`src/rtl/execute_writeback_if.sv`:
```
// Execute/writeback bundle: issue lanes in, result broadcast (CDB) and
// address-generation FIFO handshake out.
interface execute_writeback_if #(
  parameter int ISSUE_PORTS   = 3,
  parameter int REG_SIZE      = 32,
  parameter int NUM_TAGS      = 64,
  parameter int ROB_SIZE      = 64,
  parameter int NUM_TAGS_LOG2 = $clog2(NUM_TAGS),
  parameter int ROB_SIZE_LOG2 = $clog2(ROB_SIZE)
);
  // issue side
  logic [ISSUE_PORTS-1:0][3:0]               fu_op;
  logic [ISSUE_PORTS-1:0][REG_SIZE-1:0]      fu_rs1;
  logic [ISSUE_PORTS-1:0][REG_SIZE-1:0]      fu_rs2;
  logic [ISSUE_PORTS-1:0][NUM_TAGS_LOG2-1:0] fu_tags;
  logic [ISSUE_PORTS-1:0][ROB_SIZE_LOG2-1:0] fu_rob_index;
  logic [ISSUE_PORTS-1:0]                    fu_valid;
  logic [ISSUE_PORTS-1:0]                    fu_loadstore;

  // result broadcast
  logic [ISSUE_PORTS-1:0][NUM_TAGS_LOG2-1:0] cdb_tags;
  logic [ISSUE_PORTS-1:0][REG_SIZE-1:0]      cdb_data;
  logic [ISSUE_PORTS-1:0][ROB_SIZE_LOG2-1:0] cdb_rob_index;
  logic [ISSUE_PORTS-1:0]                    cdb_valid;

  // address FIFO
  logic [REG_SIZE-1:0]      agu_addr;
  logic [ROB_SIZE_LOG2-1:0] agu_rob_index;
  logic                     agu_valid;
  logic                     agu_ready;
  logic                     ex_stall;
  logic                     agu_overflow;

  modport slave (
    input  fu_op, fu_rs1, fu_rs2, fu_tags, fu_rob_index, fu_valid, fu_loadstore,
    input  agu_ready,
    output cdb_tags, cdb_data, cdb_rob_index, cdb_valid,
    output agu_addr, agu_rob_index, agu_valid, ex_stall, agu_overflow
  );

  modport master (
    output fu_op, fu_rs1, fu_rs2, fu_tags, fu_rob_index, fu_valid, fu_loadstore,
    output agu_ready,
    input  cdb_tags, cdb_data, cdb_rob_index, cdb_valid,
    input  agu_addr, agu_rob_index, agu_valid, ex_stall, agu_overflow
  );
endinterface

```
`src/rtl/execute_writeback.sv`:
```
// Execute/writeback stage: one ALU per issue lane with a registered result
// broadcast on the matching CDB port, plus an address FIFO that collects
// load/store effective addresses (lower lanes enqueue first).
module execute_writeback #(
  parameter int ISSUE_PORTS = 3,
  parameter int REG_SIZE    = 32,
  parameter int NUM_TAGS    = 64,
  parameter int ROB_SIZE    = 64,
  parameter int AGU_DEPTH   = 4
) (
  input logic                clk,
  input logic                rst,
  execute_writeback_if.slave bus
);
  localparam int TAG_W = $clog2(NUM_TAGS);
  localparam int ROB_W = $clog2(ROB_SIZE);
  localparam int PTR_W = $clog2(AGU_DEPTH);
  localparam int CNT_W = PTR_W + 1;

  // ALU: shifts use the low five bits of rs2; unused opcodes yield zero.
  function automatic logic [REG_SIZE-1:0] alu_f(
    input logic [3:0]          op,
    input logic [REG_SIZE-1:0] a,
    input logic [REG_SIZE-1:0] b
  );
    logic [4:0]          sh;
    logic [REG_SIZE-1:0] res;
    sh = b[4:0];
    case (op)
      4'd0:    res = a + b;
      4'd1:    res = a - b;
      4'd2:    res = a ^ b;
      4'd3:    res = a | b;
      4'd4:    res = a & b;
      4'd5:    res = a << sh;
      4'd6:    res = a >> sh;
      4'd7:    res = $signed(a) >>> sh;
      4'd8:    res = {{(REG_SIZE-1){1'b0}}, ($signed(a) < $signed(b))};
      4'd9:    res = {{(REG_SIZE-1){1'b0}}, (a < b)};
      default: res = {REG_SIZE{1'b0}};
    endcase
    return res;
  endfunction

  // result broadcast registers
  logic [ISSUE_PORTS-1:0][TAG_W-1:0]    cdb_tags_r;
  logic [ISSUE_PORTS-1:0][REG_SIZE-1:0] cdb_data_r;
  logic [ISSUE_PORTS-1:0][ROB_W-1:0]    cdb_rob_r;
  logic [ISSUE_PORTS-1:0]               cdb_valid_r;

  // address FIFO state
  logic [REG_SIZE-1:0] addr_mem_r [AGU_DEPTH];
  logic [ROB_W-1:0]    rob_mem_r  [AGU_DEPTH];
  logic [PTR_W-1:0]    wr_ptr_r;
  logic [PTR_W-1:0]    rd_ptr_r;
  logic [CNT_W-1:0]    count_r;
  logic                overflow_r;

  // FIFO control
  logic                              agu_valid_s;
  logic                              deq_s;
  logic [CNT_W-1:0]                  free_s;
  logic [CNT_W-1:0]                  acc_s;
  logic                              dropped_s;
  logic [ISSUE_PORTS-1:0]            we_s;
  logic [ISSUE_PORTS-1:0][PTR_W-1:0] slot_s;

  assign agu_valid_s = (count_r != {CNT_W{1'b0}});

  // Enqueue allocation: the same-cycle dequeue frees its slot first, then
  // load/store lanes claim free slots in lane order; the rest are dropped.
  always_comb begin
    deq_s     = agu_valid_s & bus.agu_ready;
    free_s    = CNT_W'(AGU_DEPTH) - count_r + {{PTR_W{1'b0}}, deq_s};
    acc_s     = {CNT_W{1'b0}};
    dropped_s = 1'b0;
    we_s      = {ISSUE_PORTS{1'b0}};
    slot_s    = {(ISSUE_PORTS*PTR_W){1'b0}};
    for (int l = 0; l < ISSUE_PORTS; l++) begin
      if (bus.fu_valid[l] && bus.fu_loadstore[l]) begin
        if (acc_s < free_s) begin
          we_s[l]   = 1'b1;
          slot_s[l] = wr_ptr_r + acc_s[PTR_W-1:0];
          acc_s     = acc_s + {{(CNT_W-1){1'b0}}, 1'b1};
        end else begin
          dropped_s = 1'b1;
        end
      end else begin
        we_s[l] = 1'b0;
      end
    end
  end

  // CDB: capture ALU results for valid non-memory lanes, otherwise hold payload.
  always_ff @(posedge clk or negedge rst) begin
    if (!rst) begin
      cdb_tags_r  <= {(ISSUE_PORTS*TAG_W){1'b0}};
      cdb_data_r  <= {(ISSUE_PORTS*REG_SIZE){1'b0}};
      cdb_rob_r   <= {(ISSUE_PORTS*ROB_W){1'b0}};
      cdb_valid_r <= {ISSUE_PORTS{1'b0}};
    end else begin
      for (int l = 0; l < ISSUE_PORTS; l++) begin
        if (bus.fu_valid[l] && !bus.fu_loadstore[l]) begin
          cdb_valid_r[l] <= 1'b1;
          cdb_data_r[l]  <= alu_f(bus.fu_op[l], bus.fu_rs1[l], bus.fu_rs2[l]);
          cdb_tags_r[l]  <= bus.fu_tags[l];
          cdb_rob_r[l]   <= bus.fu_rob_index[l];
        end else begin
          cdb_valid_r[l] <= 1'b0;
        end
      end
    end
  end

  // FIFO storage: write accepted effective addresses into their allocated slots.
  always_ff @(posedge clk or negedge rst) begin
    if (!rst) begin
      for (int i = 0; i < AGU_DEPTH; i++) begin
        addr_mem_r[i] <= {REG_SIZE{1'b0}};
        rob_mem_r[i]  <= {ROB_W{1'b0}};
      end
    end else begin
      for (int l = 0; l < ISSUE_PORTS; l++) begin
        if (we_s[l]) begin
          addr_mem_r[slot_s[l]] <= bus.fu_rs1[l] + bus.fu_rs2[l];
          rob_mem_r[slot_s[l]]  <= bus.fu_rob_index[l];
        end
      end
    end
  end

  // FIFO pointers, occupancy and the one-cycle drop indication.
  always_ff @(posedge clk or negedge rst) begin
    if (!rst) begin
      wr_ptr_r   <= {PTR_W{1'b0}};
      rd_ptr_r   <= {PTR_W{1'b0}};
      count_r    <= {CNT_W{1'b0}};
      overflow_r <= 1'b0;
    end else begin
      wr_ptr_r   <= wr_ptr_r + acc_s[PTR_W-1:0];
      rd_ptr_r   <= rd_ptr_r + {{(PTR_W-1){1'b0}}, deq_s};
      count_r    <= count_r - {{PTR_W{1'b0}}, deq_s} + acc_s;
      overflow_r <= dropped_s;
    end
  end

  assign bus.cdb_tags      = cdb_tags_r;
  assign bus.cdb_data      = cdb_data_r;
  assign bus.cdb_rob_index = cdb_rob_r;
  assign bus.cdb_valid     = cdb_valid_r;
  assign bus.agu_addr      = addr_mem_r[rd_ptr_r];
  assign bus.agu_rob_index = rob_mem_r[rd_ptr_r];
  assign bus.agu_valid     = agu_valid_s;
  assign bus.agu_overflow  = overflow_r;
  // Stall while the FIFO could not absorb a full issue group.
  assign bus.ex_stall      = (AGU_DEPTH - int'(count_r)) < ISSUE_PORTS;
endmodule

```
`src/flat_wrapper.sv`:
```
// flat-port wrapper written by rule: the top's interface ports become plain ports
module execute_writeback_flat 
#(
  parameter int ISSUE_PORTS = 3,
  parameter int REG_SIZE    = 32,
  parameter int NUM_TAGS    = 64,
  parameter int ROB_SIZE    = 64,
  parameter int AGU_DEPTH   = 4
)
  (clk, rst, bus_fu_op, bus_fu_rs1, bus_fu_rs2, bus_fu_tags, bus_fu_rob_index, bus_fu_valid, bus_fu_loadstore, bus_agu_ready, bus_cdb_tags, bus_cdb_data, bus_cdb_rob_index, bus_cdb_valid, bus_agu_addr, bus_agu_rob_index, bus_agu_valid, bus_ex_stall, bus_agu_overflow);
  execute_writeback_if #(.ISSUE_PORTS(ISSUE_PORTS), .REG_SIZE(REG_SIZE), .NUM_TAGS(NUM_TAGS), .ROB_SIZE(ROB_SIZE)) bus_i ();
  input logic clk;
  input logic rst;
  input wire logic [$bits(bus_i.fu_op)-1:0] bus_fu_op;
  input wire logic [$bits(bus_i.fu_rs1)-1:0] bus_fu_rs1;
  input wire logic [$bits(bus_i.fu_rs2)-1:0] bus_fu_rs2;
  input wire logic [$bits(bus_i.fu_tags)-1:0] bus_fu_tags;
  input wire logic [$bits(bus_i.fu_rob_index)-1:0] bus_fu_rob_index;
  input wire logic [$bits(bus_i.fu_valid)-1:0] bus_fu_valid;
  input wire logic [$bits(bus_i.fu_loadstore)-1:0] bus_fu_loadstore;
  input wire logic [$bits(bus_i.agu_ready)-1:0] bus_agu_ready;
  output wire logic [$bits(bus_i.cdb_tags)-1:0] bus_cdb_tags;
  output wire logic [$bits(bus_i.cdb_data)-1:0] bus_cdb_data;
  output wire logic [$bits(bus_i.cdb_rob_index)-1:0] bus_cdb_rob_index;
  output wire logic [$bits(bus_i.cdb_valid)-1:0] bus_cdb_valid;
  output wire logic [$bits(bus_i.agu_addr)-1:0] bus_agu_addr;
  output wire logic [$bits(bus_i.agu_rob_index)-1:0] bus_agu_rob_index;
  output wire logic [$bits(bus_i.agu_valid)-1:0] bus_agu_valid;
  output wire logic [$bits(bus_i.ex_stall)-1:0] bus_ex_stall;
  output wire logic [$bits(bus_i.agu_overflow)-1:0] bus_agu_overflow;
  assign bus_i.fu_op = bus_fu_op;
  assign bus_i.fu_rs1 = bus_fu_rs1;
  assign bus_i.fu_rs2 = bus_fu_rs2;
  assign bus_i.fu_tags = bus_fu_tags;
  assign bus_i.fu_rob_index = bus_fu_rob_index;
  assign bus_i.fu_valid = bus_fu_valid;
  assign bus_i.fu_loadstore = bus_fu_loadstore;
  assign bus_i.agu_ready = bus_agu_ready;
  assign bus_cdb_tags = bus_i.cdb_tags;
  assign bus_cdb_data = bus_i.cdb_data;
  assign bus_cdb_rob_index = bus_i.cdb_rob_index;
  assign bus_cdb_valid = bus_i.cdb_valid;
  assign bus_agu_addr = bus_i.agu_addr;
  assign bus_agu_rob_index = bus_i.agu_rob_index;
  assign bus_agu_valid = bus_i.agu_valid;
  assign bus_ex_stall = bus_i.ex_stall;
  assign bus_agu_overflow = bus_i.agu_overflow;
  execute_writeback #(.ISSUE_PORTS(ISSUE_PORTS), .REG_SIZE(REG_SIZE), .NUM_TAGS(NUM_TAGS), .ROB_SIZE(ROB_SIZE), .AGU_DEPTH(AGU_DEPTH)) u_core (.clk(clk), .rst(rst), .bus(bus_i));
endmodule
```
`config.mk`:
```
export PLATFORM = ihp-sg13g2
export DESIGN_NAME = execute_writeback_flat
export DESIGN_NICKNAME = d
export VERILOG_FILES = /design/src/rtl/execute_writeback_if.sv /design/src/rtl/execute_writeback.sv /design/src/flat_wrapper.sv
export SDC_FILE = /design/constraint.sdc
export NUM_CORES = 2
export LEC_CHECK = 0
export ABC_AREA = 1
export BUFFER_PORTS_ARGS = -buffer_cell sg13g2_buf_2
export CORE_ASPECT_RATIO = 1.75
export CORE_MARGIN = 25
export CORE_UTILIZATION = 30
export CTS_CLUSTER_SIZE = 6
export DETAILED_ROUTE_END_ITERATION = 10
export MAX_ROUTING_LAYER = Metal4
export PLACE_DENSITY_LB_ADDON = 0.1
export RECOVER_POWER = 100
export SKIP_CTS_REPAIR_TIMING = 1
export SLEW_MARGIN = 20
export SYNTH_ARGS = -nofsm -noshare
export SYNTH_HDL_FRONTEND = slang
export SYNTH_SLANG_ARGS = --single-unit
```
`constraint.sdc`:
```
create_clock -name clk -period 9 [get_ports clk]
set_input_delay 1.8 -clock clk [delete_from_list [all_inputs] [get_ports clk]]
set_output_delay 1.8 -clock clk [all_outputs]
set_load 0.05 [all_outputs]
```
Yosys cells after proc, flatten, opt, wreduce, memory -nomap -nowiden
Index checks and enable logic that the tools add are counted.

word-level totals
  input bits = 249
  flip-flop bits (word level) = 295
  output and inout port bits = 176

operators by class
  add/subtract/negate cells = 17
  mux-type cells = 60
  $lt $le $gt $ge = 17
  reduce and logical (&&, ||, !) cells = 16
  bitwise operators = 14
  shift operators = 9
  eq/ne operators = 27

operators with widths
  operator                                                     number
  case mux 32 bit (10 select lines)                            3
  bitwise mux 128 bit                                          3
  2-to-1 mux 128 bit                                           3
  demux 32 bit (select 2 bit)                                  3
  less-than comparator 32 bit                                  6
  2-to-1 mux 32 bit                                            5
  adder 32 bit                                                 3
  bitwise AND 32 bit                                           3
  bitwise OR 32 bit                                            3
  << shifter 32 x 5 -> 32 bit                                  3
  right shift 32 x 5 -> 32 bit                                 3
  >>> shifter 32 x 5 -> 32 bit                                 3
  subtractor 32 bit                                            3
  bitwise XOR 32 bit                                           3
  bitwise mux 24 bit                                           3
  2-to-1 mux 24 bit                                            3
  binary-select mux 32 bit (select 2 bit)                      1
  equality test 4 x 3 -> 1 bit, second input constant          12
  demux 6 bit (select 2 bit)                                   3
  less-than comparator 32 x 3 -> 1 bit, second input constant  1
  2-to-1 mux 6 bit                                             5
  equality test 4 x 2 -> 1 bit, second input constant          6
  equality test 4 bit, second input constant                   6
  2-to-1 mux 1 bit                                             17
  other kinds (24)                                             56

Logic depth before layout (Yosys ltp)
  depth after elaboration = 19
  gate-level depth with buffers = 40
  depth with buffers taken out = 40

Worst setup path after synthesis
Ideal clock, no wire load.

  path kind = input port to flip-flop
  start point = input bus_fu_rs2[1]
  end point = register u_core.addr_mem_r[30] in the netlist's numbering
  stages = 34
  arrival = 4295 ps
  path slack = 4577 ps
  cells stage by stage = buf_16 -> xnor2_1 -> o21ai_1 -> nand2_2 -> nand3_1 -> nand3_1 -> nand2b_2 -> nand3_1 -> nand2_2 -> nand3_1 -> nand2_2 -> nand3_1 -> nand2_2 -> nand3_1 -> nand2_2 -> nand3_1 -> nand2_2 -> nand3_1 -> nand2_2 -> nand3_1 -> nand2_2 -> nand3_1 -> nand2_2 -> nand3_1 -> nand2_2 -> nand3_1 -> nand2_2 -> nand2_2 -> nand2_2 -> nand2_2 -> nand2_2 -> xnor2_1 -> nand2_1 -> a22oi_1

on the way
  word-level cells in the longest chain between the ends = 7

ends and longest elaborated chain
  item                           RTL line                  source
  start, declared                flat_wrapper.sv:16        input wire logic [$bits(bus_i.fu_rs2)-1:0] bus_fu_rs2;
  adder 32 bit (*)               execute_writeback.sv:125  addr_mem_r[slot_s[l]] <= bus.fu_rs1[l] + bus.fu_rs2[l];
  bitwise mux 128 bit (*)        execute_writeback.sv:125
  2-to-1 mux 128 bit (*)         execute_writeback.sv:124  if (we_s[l]) begin
  bitwise mux 128 bit            execute_writeback.sv:125
  2-to-1 mux 128 bit (*)         execute_writeback.sv:124
  bitwise mux 128 bit            execute_writeback.sv:125
  2-to-1 mux 128 bit (*)         execute_writeback.sv:124
  end signal, assigned by index  execute_writeback.sv:119  addr_mem_r[i] <= {REG_SIZE{1'b0}};
  end signal, assigned by index  execute_writeback.sv:125
  end, declared                  execute_writeback.sv:52   logic [REG_SIZE-1:0] addr_mem_r [AGU_DEPTH];

Mark *: on every way between the ends. The rest lies on a longest branch, timed or not.
A chain may end at the register's enable or synchronous reset.

Worst setup path after layout
  start point = input bus_fu_rs2[1]
  end point = register u_core.addr_mem_r[62] in the netlist's numbering

The elaborated chain is that of the path after synthesis.

==> metrics.txt <==
P_int=4.18 mW; Metal4 wire len=32.3 mm; max-fanout violation count=0; wire length on Metal3=103 mm; Seq. cell area=0.0145 mm2; Final Util=31.9%; DRC violation count after routing=0; Lkg Pwr=9480 nW; crit share post-route=58.5%; Longest Clk Path Bufs=3; first-pass GRT wire length=379 mm; DRT Pass-1 Iters=5; total CTS buffers=59; vias in the first global route=42800; Global Route Usage Sum=17.6%; tap cell count=0; Final Max Slew Viols=0; RSZ-0062 raised after global routing=false; Vias=45900; Synth Flop Type=dfrbpq_1; Filler Cell Count=15900; critical path's slowest cell=xnor2_1; Die Span Y=674 um; dpl cell area=0.0679 mm2; Starting Density=30.2%; port buffer count=424; Synth top area share=21.7%; GPL Wtd Cong=0.717; ranking of synthesized cells by area=dfrbpq_1 (22%), nand2_1 (14%), a21oi_1 (11%); Clock H-tree levels=3; antenna-violating nets left=0; largest net degree at the start of global routing=9; Clock transition at path regs=0.02 ns; Pwr per Cell Area=97.7 mW/mm2; worst-margin pin slew=0.883 ns; final net count=6808; sw power=2.69 mW; clock power share=22.9%; Commonest cells post-synth=nand2_1 (1263), a21oi_1 (782), inv_1 (671), nor2_1 (512), buf_1 (450); Metal4 Use GR=2.41%; Syn Inst Count=6154; Routed Metal2 length=143 mm; CP Class=in2reg; clk_skew=0.0118 ns; Peak Freq=190 MHz; GRT overflow=0; Arr. time, crit path=5.44 ns; clock root buffer=buf_16; area leader, netlist=dfrbpq_1; Syn Std Cell Area=0.0667 mm2; Sw Ratio=39.2%; syn_nets=6403; worst-path fanout max=8; worst path required time=9.17 ns; # diodes=0; CTS sink cnt=295; post-route cell area=0.0704 mm2; Unique masters post-synth=39; Core Box Area=0.220 mm2; MaxCap Viol Count=0; num rows=164; Fin Setup TNS=0 ns; WL final=278 mm; Syn. warnings=1; min Tclk post-route=5.27 ns; post-synthesis sequential area ratio=21.7%; Overall Power=6.88 mW; synthesized flop and latch total=295; Worst Setup End Kind=flip-flop; worst hold path type=reg2reg; initial antenna violation count=3; Comb pwr share=40.1%; total die area=0.274 mm2; P&R area growth vs syn=5.63%; share of cells above drive strength 1=6.72%; Largest stage delay, worst path=0.26 ns; hpwl dp=241 mm; Metal2 usage=34.0%; Worst-Skew Late Latency=0.32 ns; Final Setup Violations=0; top-count cell post-synth=nand2_1; Iteration-0 DRC Markers=4252; worst vdd rail ir drop=0.00499 V; Die Wd=406 um; Via density=6.99; final hold violation count=0; Syn Area/Cell=10.8 um2; register share of total power=37.0%; Multi-input gate area=0.0420 mm2; TritonCTS clock tree=done; Slew headroom=64.8%; gr busiest metal=Metal2; Crit path top cell by count=nand2_1; WL/cell=42.3 um; IO Count=425; Metal3 Track Usage GR=16.6%; Startpoint Class=input port; outcome=completed
==> critical path: cells and delay by family <==
kind / cells / cell delay, ns
AO/OA/AOI/OAI: 2 / 0.28
buffers and inverters: 1 / 0.14
AND/OR/NAND/NOR: 29 / 2.74
XOR/XNOR: 2 / 0.47
==> stage by stage <==
stage	worst slack [ns]	hold WS [ns]	instances
after CTS	4.01	0.292	6565
final	3.73	0.284	6565
after floorplan	4.58	0.286	6154
after global routing	3.35	0.301	6565
after global placement	3.70	0.278	6498
after detailed placement	3.65	0.283	6498
==> layer usage <==
metal | vias up | part of all wire (%)
Metal1 | 21300 | -
Metal5 | - | 0
Metal3 | 2577 | 37
Metal4 | 0 | 12
Metal2 | 22000 | 51
==> cell families (layout without fill, tap and decap cells) <==
kind of cell / Yosys count / in the layout / share of synthesized area [%]
and+or+nand+nor: 2721 / 2721 / 33.0
buffers and inverters: 1276 / 1687 / 15.1
AOI/OAI and AO/OA: 1584 / 1584 / 23.3
DFF: 295 / 295 / 21.7
muxes: 146 / 146 / 3.98
xor gates and xnor gates: 132 / 132 / 2.87
==> power by group through the flow <==
stage | clock [mW] | sequential, mW | combinational, mW
3_3_place_gp | 0 | 2.56 | 2.84
6_report | 1.58 | 2.54 | 2.76
4_1_cts | 1.58 | 2.54 | 2.85
3_5_place_dp | 0 | 2.55 | 2.84
5_1_grt | 1.64 | 2.57 | 3.04
2_1_floorplan | 0 | 2.63 | 1.69
==> final cells by class <==
cell class	instances	share of cell area, %
multi-input cells	4583	59.7
clock buffers	65	4.19
flip-flops and latches	295	20.5
repair buffers	907	9.95
clock inverters	2	0.0232
inverters	713	5.67
==> layout by cell type, fill, tap and decap left out, types with 81 or more instances in the layout <==
master,Yosys,final
nand2_1,1263,1293
a21oi_1,782,782
inv_1,671,676
buf_1,450,672
nor2_1,512,512
o21ai_1,384,384
nand3_1,349,349
dfrbpq_1,295,295
a22oi_1,273,273
buf_2,13,235
nand2b_1,148,148
mux2_1,144,144
xnor2_1,125,125
nor3_1,80,81
==> flip-flops by register name, summed over array words and instances, names as in the netlist <==
| signal | flops |
|---|---|
| u_core.bus.agu_overflow | 1 |
| u_core.rd_ptr_r | 2 |
| u_core.bus.cdb_rob_index | 18 |
| u_core.wr_ptr_r | 2 |
| u_core.bus.cdb_tags | 18 |
| u_core.addr_mem_r | 128 |
| u_core.bus.cdb_data | 96 |
| u_core.count_r | 3 |
| u_core.rob_mem_r | 24 |
| u_core.bus.cdb_valid | 3 |
==> final timing paths <==
check / slack (ns) / endpoint / startpoint / cells after the start
setup / recovery: 3.73 / u_core.addr_mem_r[62] / bus_fu_rs2[1] / 34
hold / removal: 0.28 / u_core.bus.cdb_data[1] / u_core.bus.cdb_data[1] / 2
setup reg to reg: 5.32 / u_core.addr_mem_r[8] / u_core.count_r[1] / 22
hold reg to reg: 0.28 / u_core.bus.cdb_data[1] / u_core.bus.cdb_data[1] / 2
max in group asynchronous: 5.26 / u_core.bus.cdb_valid[0] / rst / 8
min in group asynchronous: 1.86 / u_core.bus.cdb_data[37] / rst / 1
(Power assumes the default switching activity.)
